This design was run with a modified .lib file in place of the original IHP SG13G2 PDK's. Gate delays, capacitances and power were changed (see the excerpt below), so these are not the results of the original IHP SG13G2. The PDK's .lef, .gds and wire RC files are unchanged.

<file path="src/rtl/fetch_queue.sv">
// fetch_queue: instruction prefetch queue with credit-limited fetch, redirect discard, optional empty-queue bypass (FETCH_QUEUE_BYPASS_EN)
module fetch_queue #(
  parameter int DEPTH = 4,
  parameter logic [31:0] RESET_PC = 32'h0000_0000
) (
  input  logic        i_clk,
  input  logic        i_reset,
  output logic        o_memReq,
  output logic [31:0] o_memAddr,
  input  logic        i_memGnt,
  input  logic        i_memRvalid,
  input  logic [31:0] i_memRdata,
  output logic        o_valid,
  output logic [31:0] o_inst,
  output logic [31:0] o_pc,
  input  logic        i_ready,
  input  logic        i_redirect,
  input  logic [31:0] i_redirectPC
);
  localparam int AW = $clog2(DEPTH);
  localparam int CW = AW + 1;
  logic [31:0] inst_q [DEPTH];
  logic [31:0] pc_q [DEPTH];
  logic [AW-1:0] rptr, wptr;
  logic [CW-1:0] count, outstanding, discard, out_next;
  logic [31:0] fetch_pc, rsp_pc;
  logic gnt, accept, bypass, live, push, pop;
  assign o_memReq = !i_reset && !i_redirect && (count + outstanding < CW'(DEPTH));
  assign o_memAddr = fetch_pc;
  assign gnt = o_memReq && i_memGnt;
  assign accept = i_memRvalid && !i_redirect && discard == '0;
  assign out_next = outstanding + CW'(gnt) - CW'(i_memRvalid);
`ifdef FETCH_QUEUE_BYPASS_EN
  assign bypass = accept && !i_reset && count == '0;
`else
  assign bypass = 1'b0;
`endif
  assign live = !i_reset && count != '0;
  assign o_valid = bypass || live;
  assign o_inst = bypass ? i_memRdata : live ? inst_q[rptr] : '0;
  assign o_pc = bypass ? rsp_pc : live ? pc_q[rptr] : '0;
  assign push = accept && !(bypass && i_ready);
  assign pop = live && i_ready && !i_redirect;
  always_ff @(posedge i_clk) begin
    if (push) begin
      inst_q[wptr] <= i_memRdata;
      pc_q[wptr] <= rsp_pc;
    end
  end
  always_ff @(posedge i_clk) begin
    if (i_reset) begin
      fetch_pc <= RESET_PC;
      rsp_pc <= RESET_PC;
      rptr <= '0;
      wptr <= '0;
      count <= '0;
      outstanding <= '0;
      discard <= '0;
    end else begin
      outstanding <= out_next;
      if (i_redirect) begin
        fetch_pc <= {i_redirectPC[31:2], 2'b00};
        rsp_pc <= {i_redirectPC[31:2], 2'b00};
        rptr <= '0;
        wptr <= '0;
        count <= '0;
        discard <= out_next;
      end else begin
        if (gnt) fetch_pc <= fetch_pc + 32'd4;
        if (discard != '0 && i_memRvalid) discard <= discard - 1'b1;
        if (accept) rsp_pc <= rsp_pc + 32'd4;
        if (push) wptr <= wptr + 1'b1;
        if (pop) rptr <= rptr + 1'b1;
        count <= count + CW'(push) - CW'(pop);
      end
    end
  end
endmodule

</file>
<file path="config.mk">
export PLATFORM = ihp-sg13g2
export DESIGN_NAME = fetch_queue
export DESIGN_NICKNAME = d
export VERILOG_FILES = /design/src/rtl/fetch_queue.sv
export SDC_FILE = /design/constraint.sdc
export NUM_CORES = 1
export LEC_CHECK = 0
export BUFFER_PORTS_ARGS = -buffer_cell sg13g2_buf_4
export CAP_MARGIN = 0
export CORE_MARGIN = 20
export CORE_UTILIZATION = 40
export CTS_CLUSTER_DIAMETER = 120
export DETAILED_ROUTE_END_ITERATION = 16
export GPL_ROUTABILITY_DRIVEN = 0
export LIB_FILES = /design/modified/sg13g2_stdcell_typ_1p20V_25C.lib
export PLACE_DENSITY = 0.59
export SLEW_MARGIN = 20
export SYNTH_ARGS = -nofsm -noshare
export SYNTH_HDL_FRONTEND = slang
export SYNTH_SLANG_ARGS = --single-unit
</file>
<file path="constraint.sdc">
create_clock -name i_clk -period 2.6 [get_ports i_clk]
set_input_delay 0.13 -clock i_clk [delete_from_list [all_inputs] [get_ports i_clk]]
set_output_delay 0.13 -clock i_clk [all_outputs]
set_load 0.005 [all_outputs]
</file>
<file path="ihp-sg13g2_excerpts/config.mk">
# Some lines of ihp-sg13g2/config.mk
# The design's config.mk overrides what is set with ?=.
export DONT_USE_CELLS += \
sg13g2_lgcp_1 \
sg13g2_sighold \
sg13g2_slgcp_1 \
sg13g2_dfrbp_2
export CORE_MARGIN ?= 17.5
export PLACE_DENSITY ?= 0.65
export MIN_ROUTING_LAYER    ?= Metal2
export MAX_ROUTING_LAYER    ?= Metal5
</file>
<file path="ihp-sg13g2_excerpts/tech.lef">
# Some lines of ihp-sg13g2/lef/sg13g2_tech.lef
LAYER Metal1
  TYPE ROUTING ;
  DIRECTION HORIZONTAL ;
  PITCH 0.42 ;
  WIDTH 0.16 ;
END Metal1
LAYER Metal2
  TYPE ROUTING ;
  DIRECTION VERTICAL ;
  PITCH 0.48 ;
  WIDTH 0.20 ;
END Metal2
LAYER Metal3
  TYPE ROUTING ;
  DIRECTION HORIZONTAL ;
  PITCH 0.42 ;
  WIDTH 0.20 ;
END Metal3
LAYER Metal4
  TYPE ROUTING ;
  DIRECTION VERTICAL ;
  PITCH 0.48 ;
  WIDTH 0.20 ;
END Metal4
LAYER Metal5
  TYPE ROUTING ;
  DIRECTION HORIZONTAL ;
  PITCH 0.42 ;
  WIDTH 0.20 ;
END Metal5
# Some lines of ihp-sg13g2/lef/sg13g2_stdcell.lef
SITE CoreSite
  CLASS CORE ;
  SIZE 0.48 BY 3.78 ;
END CoreSite
</file>
<file path="ihp-sg13g2_excerpts/setRC.tcl">
# Some lines of ihp-sg13g2/setRC.tcl
# kohm/um and pF/um, for estimates until the routed wires are extracted.
set_layer_rc -layer Metal2 -resistance 2.53519E-03 -capacitance 1.69121E-04
set_layer_rc -layer Metal3 -resistance 1.54329E-03 -capacitance 1.82832E-04
set_layer_rc -layer Metal4 -resistance 6.31424E-04 -capacitance 1.66454E-04
set_layer_rc -layer Metal5 -resistance 6.84051E-04 -capacitance 8.57431E-05
set_wire_rc -signal -resistance 2.07259E-03 -capacitance 1.73072E-04
set_wire_rc -clock -resistance 2.48603E-03 -capacitance 1.44812E-04
</file>
<file path="ihp-sg13g2_excerpts/modified/cells.lib">
/* modified .lib (not the original values) */
/* An excerpt, not the whole library; the values are the modified ones that the flow read. Cells:
   for some kinds of gate, the type with the most total area after synthesis of the first run. Some
   cells of the worst setup path after synthesis of the first run are included. Some of that path's
   arcs have their delay table, with only the index points near the path's slews and loads. Where
   several tables fit an arc's edges, the slowest sets its delay; tables that set no delay on this
   path are left out. The other tables are samples, cut to their first index points. Everything else
   is left out. */
/* /design/modified/sg13g2_stdcell_typ_1p20V_25C.lib (modified) */
library (sg13g2_stdcell_typ_1p20V_25C) {
  delay_model : table_lookup;
  capacitive_load_unit (1,pf);
  leakage_power_unit : "1pW";
  time_unit : "1ns";
  voltage_unit : "1V";
  nom_voltage : 1.2;
  power_lut_template (POWER_7x7ds1) {
    variable_1 : input_transition_time;
    variable_2 : total_output_net_capacitance;
  }
  lu_table_template (TIMING_DELAY_7x7ds1) {
    variable_1 : input_net_transition;
    variable_2 : total_output_net_capacitance;
  }
  power_lut_template (passive_POWER_7x1ds1) {
    variable_1 : input_transition_time;
  }
  cell (sg13g2_a21oi_1) {
    area : 9.072;
    cell_leakage_power : 167.136;
    pin (Y) {
      direction : "output";
      function : "!((A1*A2)+B1)";
    }
    pin (A1) {
      direction : "input";
      capacitance : 0.00358656;
      rise_capacitance : 0.00355324;
      fall_capacitance : 0.00361988;
    }
    pin (A2) {
      direction : "input";
      capacitance : 0.00362889;
      rise_capacitance : 0.00368403;
      fall_capacitance : 0.00357376;
    }
    pin (B1) {
      direction : "input";
      capacitance : 0.00342517;
      rise_capacitance : 0.00350907;
      fall_capacitance : 0.00334127;
    }
  }
  cell (sg13g2_a22oi_1) {
    area : 10.8486;
    pin (Y) {
      direction : "output";
      function : "!((A1*A2)+(B1*B2))";
      timing () {
        related_pin : "A1";
        timing_sense : negative_unate;
        timing_type : combinational;
        when : "(A2 * B1)";
        cell_fall (TIMING_DELAY_7x7ds1) {
          index_1 ("0.0186, 0.0966, 0.174");
          index_2 ("0.001, 0.0234, 0.039");
          values ( \
            "0.0235791, 0.0740251, 0.108041", \
            "0.0403257, 0.0963058, 0.130542", \
            "0.0511274, 0.116133, 0.152093" \
          );
        }
      }
    }
    pin (A1) {
      direction : "input";
      capacitance : 0.0036933;
      rise_capacitance : 0.00366588;
      fall_capacitance : 0.00372071;
    }
    pin (A2) {
      direction : "input";
      capacitance : 0.00368387;
      rise_capacitance : 0.003745;
      fall_capacitance : 0.00362275;
    }
    pin (B1) {
      direction : "input";
      capacitance : 0.00361507;
      rise_capacitance : 0.00377831;
      fall_capacitance : 0.00345183;
    }
    pin (B2) {
      direction : "input";
      capacitance : 0.00358831;
      rise_capacitance : 0.00366376;
      fall_capacitance : 0.00351288;
    }
  }
  cell (sg13g2_and2_1) {
    area : 9.072;
    cell_leakage_power : 250.45;
    pin (X) {
      direction : "output";
      function : "(A*B)";
      timing () {
        related_pin : "A";
        timing_sense : positive_unate;
        timing_type : combinational;
        cell_rise (TIMING_DELAY_7x7ds1) {
          index_1 ("0.0186, 0.0966");
          index_2 ("0.001, 0.0234");
          values ( \
            "0.0417674, 0.0851017", \
            "0.0620469, 0.105994" \
          );
        }
      }
      internal_power () {
        related_pin : "B";
        rise_power (POWER_7x7ds1) {
          index_1 ("0.0186, 0.0966, 0.174");
          index_2 ("0.001, 0.0234, 0.039");
          values ( \
            "0.00444992, 0.00467911, 0.00468045", \
            "0.00430952, 0.00451469, 0.00456955", \
            "0.00428395, 0.00445497, 0.00447477" \
          );
        }
      }
    }
    pin (A) {
      direction : "input";
      capacitance : 0.0032799;
      rise_capacitance : 0.00328224;
      fall_capacitance : 0.00327755;
    }
    pin (B) {
      direction : "input";
      capacitance : 0.00327159;
      rise_capacitance : 0.00334045;
      fall_capacitance : 0.00320273;
    }
  }
  cell (sg13g2_buf_1) {
    area : 7.2576;
    pin (X) {
      direction : "output";
      function : "A";
      timing () {
        related_pin : "A";
        timing_sense : positive_unate;
        timing_type : combinational;
        cell_fall (TIMING_DELAY_7x7ds1) {
          index_1 ("0.0186, 0.0966");
          index_2 ("0.001, 0.0234, 0.039");
          values ( \
            "0.0353079, 0.072287, 0.0956586", \
            "0.0572725, 0.0952311, 0.118647" \
          );
        }
      }
    }
    pin (A) {
      direction : "input";
      capacitance : 0.00301031;
      rise_capacitance : 0.00304933;
      fall_capacitance : 0.00297129;
    }
  }
  cell (sg13g2_buf_2) {
    area : 9.072;
    cell_leakage_power : 165.206;
    pin (X) {
      direction : "output";
      function : "A";
    }
    pin (A) {
      direction : "input";
      capacitance : 0.00348362;
      rise_capacitance : 0.00354179;
      fall_capacitance : 0.00342544;
    }
  }
  cell (sg13g2_dfrbpq_1) {
    area : 48.9888;
    cell_leakage_power : 872.982;
    pin (Q) {
      direction : "output";
      function : "IQ";
      timing () {
        related_pin : "CLK";
        timing_sense : non_unate;
        timing_type : rising_edge;
        cell_rise (TIMING_DELAY_7x7ds1) {
          index_1 ("0.0186, 0.0966, 0.174");
          index_2 ("0.0234, 0.039, 0.0648");
          values ( \
            "0.17946, 0.214546, 0.272761", \
            "0.210359, 0.245539, 0.303463", \
            "0.231053, 0.266224, 0.324139" \
          );
        }
      }
    }
    pin (CLK) {
      direction : "input";
      capacitance : 0.00307434;
      rise_capacitance : 0.00329598;
      fall_capacitance : 0.00281577;
      internal_power () {
        rise_power (passive_POWER_7x1ds1) {
          index_1 ("0.0186, 0.0966, 0.174");
          values ( \
            "0.00839557, 0.00810198, 0.00812204" \
          );
        }
      }
    }
    pin (D) {
      direction : "input";
      capacitance : 0.00157578;
      rise_capacitance : 0.00156458;
      fall_capacitance : 0.00158699;
    }
    pin (RESET_B) {
      direction : "input";
      capacitance : 0.00564619;
      rise_capacitance : 0.00565721;
      fall_capacitance : 0.005637;
    }
    ff (IQ,IQN) {
      clear : "RESET_B'";
      clocked_on : "CLK";
      next_state : "D";
    }
  }
  cell (sg13g2_inv_1) {
    area : 5.4432;
    cell_leakage_power : 119.076;
    pin (Y) {
      direction : "output";
      function : "!(A)";
      timing () {
        related_pin : "A";
        timing_sense : negative_unate;
        timing_type : combinational;
        cell_rise (TIMING_DELAY_7x7ds1) {
          index_1 ("0.0186, 0.0966, 0.174");
          index_2 ("0.001, 0.0234");
          values ( \
            "0.0108993, 0.0449954", \
            "0.0211117, 0.0675109", \
            "0.0262134, 0.0853459" \
          );
        }
      }
    }
    pin (A) {
      direction : "input";
      capacitance : 0.00332624;
      rise_capacitance : 0.00338627;
      fall_capacitance : 0.00326622;
    }
  }
  cell (sg13g2_mux2_1) {
    area : 18.144;
    cell_leakage_power : 401.533;
    pin (X) {
      direction : "output";
      function : "(!S*A0)+(S*A1)";
      timing () {
        related_pin : "S";
        timing_sense : negative_unate;
        timing_type : combinational;
        when : "(A0 * !A1)";
        cell_fall (TIMING_DELAY_7x7ds1) {
          index_1 ("0.0186, 0.0966, 0.174");
          index_2 ("0.001, 0.0234");
          values ( \
            "0.120588, 0.178075", \
            "0.149633, 0.207057", \
            "0.168141, 0.225463" \
          );
        }
      }
      internal_power () {
        related_pin : "S";
        rise_power (POWER_7x7ds1) {
          index_1 ("0.0186, 0.0966, 0.174");
          index_2 ("0.001, 0.0234");
          values ( \
            "0.00880447, 0.00917365", \
            "0.00871587, 0.00906633", \
            "0.0086856, 0.00896739" \
          );
        }
      }
    }
    pin (A0) {
      direction : "input";
      capacitance : 0.00286397;
      rise_capacitance : 0.0029077;
      fall_capacitance : 0.00282022;
    }
    pin (A1) {
      direction : "input";
      capacitance : 0.00297115;
      rise_capacitance : 0.00301471;
      fall_capacitance : 0.00292759;
    }
    pin (S) {
      direction : "input";
      capacitance : 0.00520182;
      rise_capacitance : 0.00524949;
      fall_capacitance : 0.00515415;
    }
  }
  cell (sg13g2_nand2_1) {
    area : 7.2576;
    cell_leakage_power : 134.055;
    pin (Y) {
      direction : "output";
      function : "!(A*B)";
      timing () {
        related_pin : "A";
        timing_sense : negative_unate;
        timing_type : combinational;
        cell_rise (TIMING_DELAY_7x7ds1) {
          index_1 ("0.0186, 0.0966, 0.174");
          index_2 ("0.001, 0.0234, 0.039");
          values ( \
            "0.0124949, 0.0477732, 0.0715528", \
            "0.0240381, 0.0712321, 0.0958601", \
            "0.0297986, 0.0898194, 0.117389" \
          );
        }
      }
    }
    pin (A) {
      direction : "input";
      capacitance : 0.00401144;
      rise_capacitance : 0.00406942;
      fall_capacitance : 0.00395347;
    }
    pin (B) {
      direction : "input";
      capacitance : 0.00413959;
      rise_capacitance : 0.00430348;
      fall_capacitance : 0.00397568;
    }
  }
  cell (sg13g2_nor2_1) {
    area : 7.2576;
    cell_leakage_power : 97.8497;
    pin (Y) {
      direction : "output";
      function : "!(A+B)";
      timing () {
        related_pin : "B";
        timing_sense : negative_unate;
        timing_type : combinational;
        cell_rise (TIMING_DELAY_7x7ds1) {
          index_1 ("0.0186, 0.0966");
          index_2 ("0.001, 0.0234");
          values ( \
            "0.0209118, 0.0990516", \
            "0.0344078, 0.119881" \
          );
        }
      }
    }
    pin (A) {
      direction : "input";
      capacitance : 0.00340556;
      rise_capacitance : 0.00337364;
      fall_capacitance : 0.00343748;
    }
    pin (B) {
      direction : "input";
      capacitance : 0.00326935;
      rise_capacitance : 0.0033519;
      fall_capacitance : 0.00318678;
    }
  }
  cell (sg13g2_o21ai_1) {
    area : 9.072;
    cell_leakage_power : 236.817;
    pin (Y) {
      direction : "output";
      function : "!((A1+A2)*B1)";
      timing () {
        related_pin : "A1";
        timing_sense : negative_unate;
        timing_type : combinational;
        cell_rise (TIMING_DELAY_7x7ds1) {
          index_1 ("0.0186, 0.0966");
          index_2 ("0.001, 0.0234");
          values ( \
            "0.051468, 0.172193", \
            "0.0734182, 0.197145" \
          );
        }
      }
    }
    pin (A1) {
      direction : "input";
      capacitance : 0.00387728;
      rise_capacitance : 0.00398381;
      fall_capacitance : 0.00377076;
    }
    pin (A2) {
      direction : "input";
      capacitance : 0.00384169;
      rise_capacitance : 0.00405667;
      fall_capacitance : 0.00362671;
    }
    pin (B1) {
      direction : "input";
      capacitance : 0.00369107;
      rise_capacitance : 0.00379456;
      fall_capacitance : 0.00358759;
    }
  }
  cell (sg13g2_or2_1) {
    area : 9.072;
    pin (X) {
      direction : "output";
      function : "(A+B)";
      timing () {
        related_pin : "A";
        timing_sense : positive_unate;
        timing_type : combinational;
        cell_fall (TIMING_DELAY_7x7ds1) {
          index_1 ("0.0186, 0.0966");
          index_2 ("0.001, 0.0234");
          values ( \
            "0.0612007, 0.103868", \
            "0.0805781, 0.123788" \
          );
        }
      }
    }
    pin (A) {
      direction : "input";
      capacitance : 0.00293781;
      rise_capacitance : 0.00292657;
      fall_capacitance : 0.00294905;
    }
    pin (B) {
      direction : "input";
      capacitance : 0.00273357;
      rise_capacitance : 0.00279526;
      fall_capacitance : 0.00267187;
    }
  }
  cell (sg13g2_or3_1) {
    area : 12.7008;
    cell_leakage_power : 232.873;
    pin (X) {
      direction : "output";
      function : "(A+B+C)";
    }
    pin (A) {
      direction : "input";
      capacitance : 0.00308713;
      rise_capacitance : 0.00309972;
      fall_capacitance : 0.00307456;
    }
    pin (B) {
      direction : "input";
      capacitance : 0.00300788;
      rise_capacitance : 0.00305161;
      fall_capacitance : 0.00296415;
    }
    pin (C) {
      direction : "input";
      capacitance : 0.00285967;
      rise_capacitance : 0.00297427;
      fall_capacitance : 0.00274507;
    }
  }
  cell (sg13g2_tiehi) {
    area : 7.2576;
    cell_leakage_power : 94.0671;
    pin (L_HI) {
      direction : "output";
      function : "1";
    }
  }
  cell (sg13g2_xnor2_1) {
    area : 14.5152;
    cell_leakage_power : 194.767;
    pin (Y) {
      direction : "output";
      function : "!(A^B)";
    }
    pin (A) {
      direction : "input";
      capacitance : 0.00528448;
      rise_capacitance : 0.00531568;
      fall_capacitance : 0.00525328;
    }
    pin (B) {
      direction : "input";
      capacitance : 0.00478301;
      rise_capacitance : 0.00480303;
      fall_capacitance : 0.00476299;
    }
  }
  cell (sg13g2_xor2_1) {
    area : 14.5152;
    pin (X) {
      direction : "output";
      function : "(A^B)";
      timing () {
        related_pin : "B";
        timing_sense : positive_unate;
        timing_type : combinational;
        when : "!A";
        cell_fall (TIMING_DELAY_7x7ds1) {
          index_1 ("0.0186, 0.0966, 0.174");
          index_2 ("0.001, 0.0234, 0.039");
          values ( \
            "0.061533, 0.107826, 0.134571", \
            "0.0852553, 0.132646, 0.15962", \
            "0.101409, 0.149992, 0.177289" \
          );
        }
      }
    }
    pin (A) {
      direction : "input";
      capacitance : 0.00540055;
      rise_capacitance : 0.00546483;
      fall_capacitance : 0.00533627;
    }
    pin (B) {
      direction : "input";
      capacitance : 0.00482747;
      rise_capacitance : 0.00490376;
      fall_capacitance : 0.00475118;
    }
  }
}
</file>
Results with the modified .lib:
# == The excerpt's cells in the synthesized netlist of the first run ==
# synth_cell_usage
cell,n,total_area_um2
dfrbpq_1,323,15823.4
mux2_1,238,4318.3
and2_1,78,707.6
a21oi_1,58,526.2
nand2_1,72,522.5
xnor2_1,34,493.5
o21ai_1,52,471.7
nor2_1,61,442.7
buf_2,43,390.1
buf_1,48,348.4
a22oi_1,14,151.9
xor2_1,10,145.2
inv_1,21,114.3
or3_1,3,38.1
or2_1,3,27.2
tiehi,1,7.3
types not in the excerpt (20),216,4165.9
all cells,1275,28694.2

# == Worst setup path after synthesis of the first run, arc by arc ==
# No wires, ideal clock.
# synth_launch
path_type,reg2reg
launch_clk_at_ns,0.0000
# synth_arcs
cell,pins,edges,input_slew_ns,fanout,load_cap_pF,arc_delay_ns
dfrbpq_1,CLK -> Q,rise -> rise,0.0000,6,0.0252,0.1760
a22oi_1,A1 -> Y,rise -> fall,0.0892,1,0.0030,0.0436
or2_1,A -> X,fall -> fall,0.0295,1,0.0030,0.0677
buf_1,A -> X,fall -> fall,0.0184,4,0.0207,0.0678
mux2_1,S -> X,fall -> rise,0.0482,1,0.0051,0.1227
buf_4,A -> X,rise -> rise,0.0346,10,0.0421,0.0758
mux2_1,S -> X,rise -> fall,0.0393,1,0.0048,0.1379
xor2_1,B -> X,fall -> fall,0.0351,1,0.0032,0.0711
nor2_1,B -> Y,fall -> rise,0.0348,1,0.0016,0.0257
# synth_capture
t_arrival_ns,0.7883
required_ns,2.5057
slack_ns,1.7174

Results with the modified .lib:
==> flow_summary.ini, run 1 <==
[synthesis]
seq_area_frac_synth = 0.5514
yosysTopAreaCellShare = 0.5514
synthMuxAreaShare = 0.2328
ys_ff_latch = 323
syn_area_mm2 = 0.02869
yosysTopAreaCell = dfrbpq_1
synth_cell_types = 36
yosysMostFrequentCell = dfrbpq_1
synth_compound_area_frac = 0.04349
synth_commonest_cells = dfrbpq_1, mux2_1, and2_1, nand2_1, mux4_1
synth.avg_cell_area_um2 = 22.51
synth_warnings = 1
synthFlopType = dfrbpq_1
netlist_top_cells_area = dfrbpq_1, mux2_1, mux4_1
synthSimpleGateAreaFrac = 0.1108
syn-instance-count = 1275
synth_comb_area_leader = multiplexers
synth_xor_area_frac = 0.02226

[floorplan]
taps = 0
initial_core_util = 0.4056
die_w_um = 307.8
die_area_mm2 = 0.09476
die_h_um = 307.8
core_mm2 = 0.07074
num_io_pins = 168
rows = 70

[clock_network]
cts_buffers = 50
htreeDepth = 3
clock_path_buffers = 3
cts_resized = 0
insertion_delay_ns = 0.23
cts_tree = done
clk_pin_slew_ns = 0.02
clock-sinks = 323
clockRootBuffer = buf_8

[routing]
drt-total-wl_mm = 53.56
drc = 0
vias_per_cell = 5.691
metal4_length_um = 627
drt-initial-drc-count = 417
num_vias = 10440
ant_nets = 0
wl_metal2_mm = 27.01
wl_metal3_mm = 25.93
wl_per_cell_um = 29.20
first_pass_iters = 4

[place]
numPortBuffers = 161
dp_hpwl_mm = 41.31

[worst_setup_path]
critPathLaunchType = flop
reg2reg_from = discard[0]
r2r_end = inst_q[0][19]
cp-end-kind = primary output
crit_fanout = 8
critPathKind = reg -> out
critPathRequiredTime_ns = 2.47
rr_worst_depth = 8
rrSetupSlack_ns = 1.23
arrival_ns = 1.44

[worst_hold_path]
whs_path_depth = 3
min-delay-start = i_redirectPC[12]
min_to = rsp_pc[12]
hp-class = in -> reg

[sta]
tightest_slew_ns = 0.4224
grt_setup_unrepaired = no
slew_violations = 0
layout_min_cycle_time_ns = 1.570
setup_violations = 0
skew_ns = 0.007358
slew_headroom = 0.8315
fin_crit_sh = 0.6040
fin_setup_tns_ns = 0
final_hold_viol_count = 0
fmax_mhz = 636.8
drv_fanout = 0

[global_route]
grt_pass1_vias = 11760
track_usage = 0.07443
metal3_usage = 0.1300
antenna_found_initial = 0
grt_busiest_layer = Metal2
grt_max_degree = 9
gr-usage-metal2 = 0.1715
grt_remaining_overflow = 0
grt_pass1_wl_mm = 83.27
metal4_usage = 0

[layout]
fin_util = 0.5059
fillCellCount = 3853
fin_nets = 1897
areaGrowthSynthToFinish_pct = 24.73
antennaDiodeCount = 0
drive_above_1_share = 0.1265

[outcome]
status = finished, final reports clean

[power_and_ir_drop]
p_leak_nw = 3831
powerDensity_mw_per_mm2 = 292.2
irDropWorstVdd_uv = 6911

[job]
maxCapViolations = 0
## state kept, by name (all words and copies together) (netlist names), named ones only
| name | cells |
|---|---|
| inst_q | 128 |
| pc_q | 120 |
| o_memAddr | 30 |
| rsp_pc | 30 |
| count | 3 |
| discard | 3 |
| outstanding | 3 |
| rptr | 2 |
| wptr | 2 |
## cell usage in the layout, fill, tap and decap left out, types with 6 or more instances in the layout
cell type and count:
buf_16 48, xor2_1 10, nor2_1 61, and3_1 13, buf_8 10, tiehi 323, xnor2_1 34, inv_1 21
and4_1 6, nand3_1 28, o21ai_1 52, a21oi_1 58, mux4_1 62, nor3_1 26, buf_4 161, and2_1 78
dfrbpq_1 323, nand2_1 72, mux2_1 238, buf_1 105, nand4_1 20, nor2b_1 12, nor4_1 9, dlygate4sd3_1 12
a22oi_1 14
## worst max-delay path by stage
stage / slack [ns] / end / depth (start not counted) / start
6_report: 1.03 / o_inst[27] / 5 / flop
5_1_grt: 0.92 / o_inst[27] / 5 / flop
4_1_cts: 0.98 / o_inst[29] / 5 / flop
3_5_place_dp: 1.15 / inst_q[0][23] / 9 / i_memRvalid
3_3_place_gp: 1.14 / inst_q[0][28] / 9 / i_memRvalid
2_1_floorplan: 1.72 / outstanding[2] / 8 / outstanding[1]
## critical path, stage by stage, from the launching register on
cell      delay [ns]
dfrbpq_1        0.29
buf_1           0.26
buf_1           0.28
mux4_1          0.28
and2_1          0.06
buf_4           0.05
## cell type report
cell class                 instances  area, um2  area share
clock buffer                      58       2413     0.06742
clock inverter                     1      7.258   0.0002028
inverter                          21      114.3    0.003194
multi-input combinational        824      11750      0.3282
sequential                       323      15820      0.4421
tie                              327       2373     0.06631
timing repair buffer             280       3313     0.09257
## cell families (layout without fill, tap and decap cells)
family                 after synthesis  in the layout
multiplexers                       300            300
XOR/XNOR                            44             44
flip-flops                         323            323
AND/OR/NAND/NOR                    349            349
buffers and inverters              126            360
AO/OA/AOI/OAI                      131            131
other                                2            327
## per-stage QoR
stage	cells	area [um2]	setup slack (ns)	hold slack [ns]	total power (W)
floorplan	1600	31050	1.717	0.1961	0.006776
global placement	1763	33170	1.136	0.2083	0.007099
detailed placement	1763	33170	1.152	0.2112	0.007123
CTS	1833	35770	0.9768	0.001522	0.01054
global route	1834	35790	0.9225	0.0001150	0.01088
finish	1834	35790	1.030	0.02674	0.01046
## per-layer routing
metal / up-vias / share of wire
Metal4: 0 / 0.012
Metal5: - / 0
Metal1: 5663 / -
Metal3: 107 / 0.48
Metal2: 4668 / 0.50
## power breakdown
| group | switching [W] | internal, W |
|---|---|---|
| combinational | 0.000460 | 0.000610 |
| clock | 0.00173 | 0.00163 |
| sequential | 0.000256 | 0.00577 |
| total | 0.00244 | 0.00801 |
## timing repair
action	in CTS	in global routing
hold buffers	11	1
endpoints found under the hold margin	13	1
setup buffers	0	0
(Power assumes the default switching activity.)
==> run 2: changes to the inputs <==
--- a/config.mk
+++ b/config.mk
@@ -5,6 +5,7 @@
 export SDC_FILE = /design/constraint.sdc
 export NUM_CORES = 1
 export LEC_CHECK = 0
+export ABC_AREA = 1
 export BUFFER_PORTS_ARGS = -buffer_cell sg13g2_buf_4
 export CAP_MARGIN = 0
 export CORE_MARGIN = 20
==> constraint.sdc (replaced) <==
create_clock -name i_clk -period 1.62 [get_ports i_clk]
set_input_delay 0.081 -clock i_clk [delete_from_list [all_inputs] [get_ports i_clk]]
set_output_delay 0.081 -clock i_clk [all_outputs]
set_load 0.005 [all_outputs]
Results with the modified .lib:
==> run 2 against run 1 <==
Sequential cell count unchanged; wire length up 12%; combinational power up 69%; power up 59%; via count up 33%; first-iteration DRC count up 49%; hold slack better by 0.025 ns; final area up 5.2%; worst setup slack worse by 0.94 ns; clock skew about the same; largest power group unchanged.
==> flow_summary.ini, run 2 <==
[outcome]
status = finished, final reports clean

[floorplan]
core_mm2 = 0.07100
die_area_mm2 = 0.09537
initial_core_util = 0.4072
taps = 0
num_io_pins = 168
die_w_um = 308.8
die_h_um = 308.8
rows = 70

[synthesis]
synth_cell_types = 26
synth_compound_area_frac = 0.1821
synth_xor_area_frac = 0.008537
synth_warnings = 1
synth.avg_cell_area_um2 = 15.10
ys_ff_latch = 323
syn_area_mm2 = 0.02891
syn-instance-count = 1915
synth_commonest_cells = a21oi_1, dfrbpq_1, nand2_1, inv_1, o21ai_1
synth_comb_area_leader = simple AND/OR/NAND/NOR gates
synthMuxAreaShare = 0
synthSimpleGateAreaFrac = 0.1903
netlist_top_cells_area = dfrbpq_1, a21oi_1, o21ai_1
yosysTopAreaCell = dfrbpq_1
yosysTopAreaCellShare = 0.5474
yosysMostFrequentCell = a21oi_1
synthFlopType = dfrbpq_1
seq_area_frac_synth = 0.5474

[layout]
fin_nets = 2663
fin_util = 0.5305
mostFrequentLayoutCells = a21oi_1, tiehi, dfrbpq_1
fillCellCount = 4025
regMostFlops = inst_q
seq_area_mm2 = 0.01583
areaGrowthSynthToFinish_pct = 30.28
multi_input_area_mm2 = 0.01102
top_regs = inst_q (128), pc_q (120)
fin_cells = 2599
largest_register_ffs = 128
antennaDiodeCount = 0
final_common_cell = a21oi_1
drive_above_1_share = 0.09504

[job]
maxCapViolations = 0

[global_route]
track_usage = 0.08193
antenna_found_initial = 0
grt_pass1_vias = 14530
grt_max_degree = 9
grt_remaining_overflow = 0
grt_pass1_wl_mm = 94.06

[sta]
fmax_mhz = 654.9
whs_ns = 0.05152
slew_violations = 0
final_hold_viol_count = 0
layout_min_cycle_time_ns = 1.527
drv_fanout = 0
fin_crit_sh = 0.9426
tightest_slew_ns = 0.2113
setup_violations = 0
slew_headroom = 0.9157
skew_ns = 0.007585

[clock_network]
clk_pin_slew_ns = 0.02
clock-sinks = 323
clockRootBuffer = buf_8
clock_path_buffers = 3
cts_tree = done
cts_buffers = 50
htreeDepth = 3
insertion_delay_ns = 0.23

[routing]
drt-initial-drc-count = 621
wl_metal3_mm = 29.05
wl_metal2_mm = 30.23
ant_nets = 0
drc = 0
first_pass_iters = 4
drt-total-wl_mm = 59.95
metal4_length_um = 655
num_vias = 13920
wl_per_cell_um = 23.07
vias_per_cell = 5.357

[power_and_ir_drop]
powerDensity_mw_per_mm2 = 441.7
pwr-share-seq = 0.565
irDropWorstVdd_uv = 8002
p_int_w = 0.01233
p_comb_frac = 0.109
switching_share = 0.2587
p_sw_w = 0.004304
clockPowerShare = 0.326
p_leak_nw = 3624

[worst_setup_path]
cp-end-kind = flop
critPathLaunchType = flop
crit_chain = nand2_1 -> nor3_2 -> nand4_1 -> nor3_2 -> nand4_1 -> nor3_2 -> nand4_1 -> nor3_1 -> nand4_1 -> nor3_2 -> nand3_1 -> nor2_2 -> nand2_1 -> nand2_1 -> nand3_1 -> a21oi_1
crit_fanout = 5
rrSetupSlack_ns = 0.09
crit_slowest_cell = dfrbpq_1
arrival_ns = 1.66
max_stage_delay_ns = 0.18
critPathRequiredTime_ns = 1.76
critPathKind = reg -> reg

[worst_hold_path]
hp-class = in -> reg

[place]
dp.cells = 2475
numPortBuffers = 161
dp_hpwl_mm = 46.51
[run 2: changes by cell type in the layout (fill, tap and decap cells not counted), moves of 134 or more]
cell | previous run | this run
a21oi_1 | 58 | 344
inv_1 | 21 | 200
mux2_1 | 238 | 0
nand2_1 | 72 | 212
nand2b_1 | 3 | 137
o21ai_1 | 52 | 194
[run 2: worst paths after layout]
kind	start	to	depth (start not counted)
setup reg to reg	rsp_pc[2]	rsp_pc[31]	16
setup / recovery	rsp_pc[2]	rsp_pc[31]	16
hold reg to reg	inst_q[2][28]	inst_q[2][28]	2
hold / removal	i_memRvalid	discard[0]	4
[run 2: kinds of logic (layout without fill, tap and decap cells)]
kind of cell / count (synthesis) / in the layout
simple gates: 671 / 671
flops: 323 / 323
xor+xnor: 17 / 17
other cells: 2 / 327
compound gates: 571 / 571
buf+inv: 331 / 690
[run 2: repair_timing]
item | 4_1_cts | 5_1_grt
setup endpoints to repair | 0 | 5
hold buffers | 65 | 0
hold endpoints to repair | 186 | 0
setup buffers | 0 | 1
gates resized for setup | 0 | 2
[run 2: layer usage]
layer / track usage / up-vias / part of all wire
Metal4: 0 / 4 / 0.011
Metal3: 0.1454 / 138 / 0.48
Metal2: 0.1857 / 6186 / 0.50
Metal5: 0 / - / 0.00032
Metal1: - / 7595 / -
[run 2: critical path, delay by kind of cell (launching register included)]
family | cells | cell delay (ns)
simple gates | 15 | 1.22
flops | 1 | 0.18
compound gates | 1 | 0.04
[run 2: stage by stage]
stage                     cell area [um2]  setup slack, ns  total power (W)  setup TNS [ns]
after CTS                           37640          0.06958          0.01673               0
after global routing                37660       -0.0001508          0.01734      -0.0001508
after floorplan                     31270           0.2130          0.01063               0
final                               37660          0.09307          0.01663               0
after detailed placement            34180          0.07151          0.01116               0
after global placement              34180           0.1370          0.01111               0
[run 2: final cells by class]
| type | instances | share of cell area |
|---|---|---|
| flip-flops and latches | 323 | 0.4202 |
| multi-input cells | 1259 | 0.2926 |
| clock buffers | 57 | 0.06345 |
| clock inverters | 1 | 0.0002891 |
| inverters | 200 | 0.02891 |
| tie cells | 327 | 0.06301 |
| repair buffers | 432 | 0.1316 |
[run 2: power by group through the flow]
stage	Clock (W)	Combinational, W	Sequential, W
after floorplan	0	0.00128	0.00935
after global placement	0	0.00169	0.00942
after detailed placement	0	0.00172	0.00944
after CTS	0.00552	0.00181	0.00940
after global routing	0.00581	0.00207	0.00946
final	0.00542	0.00181	0.00940
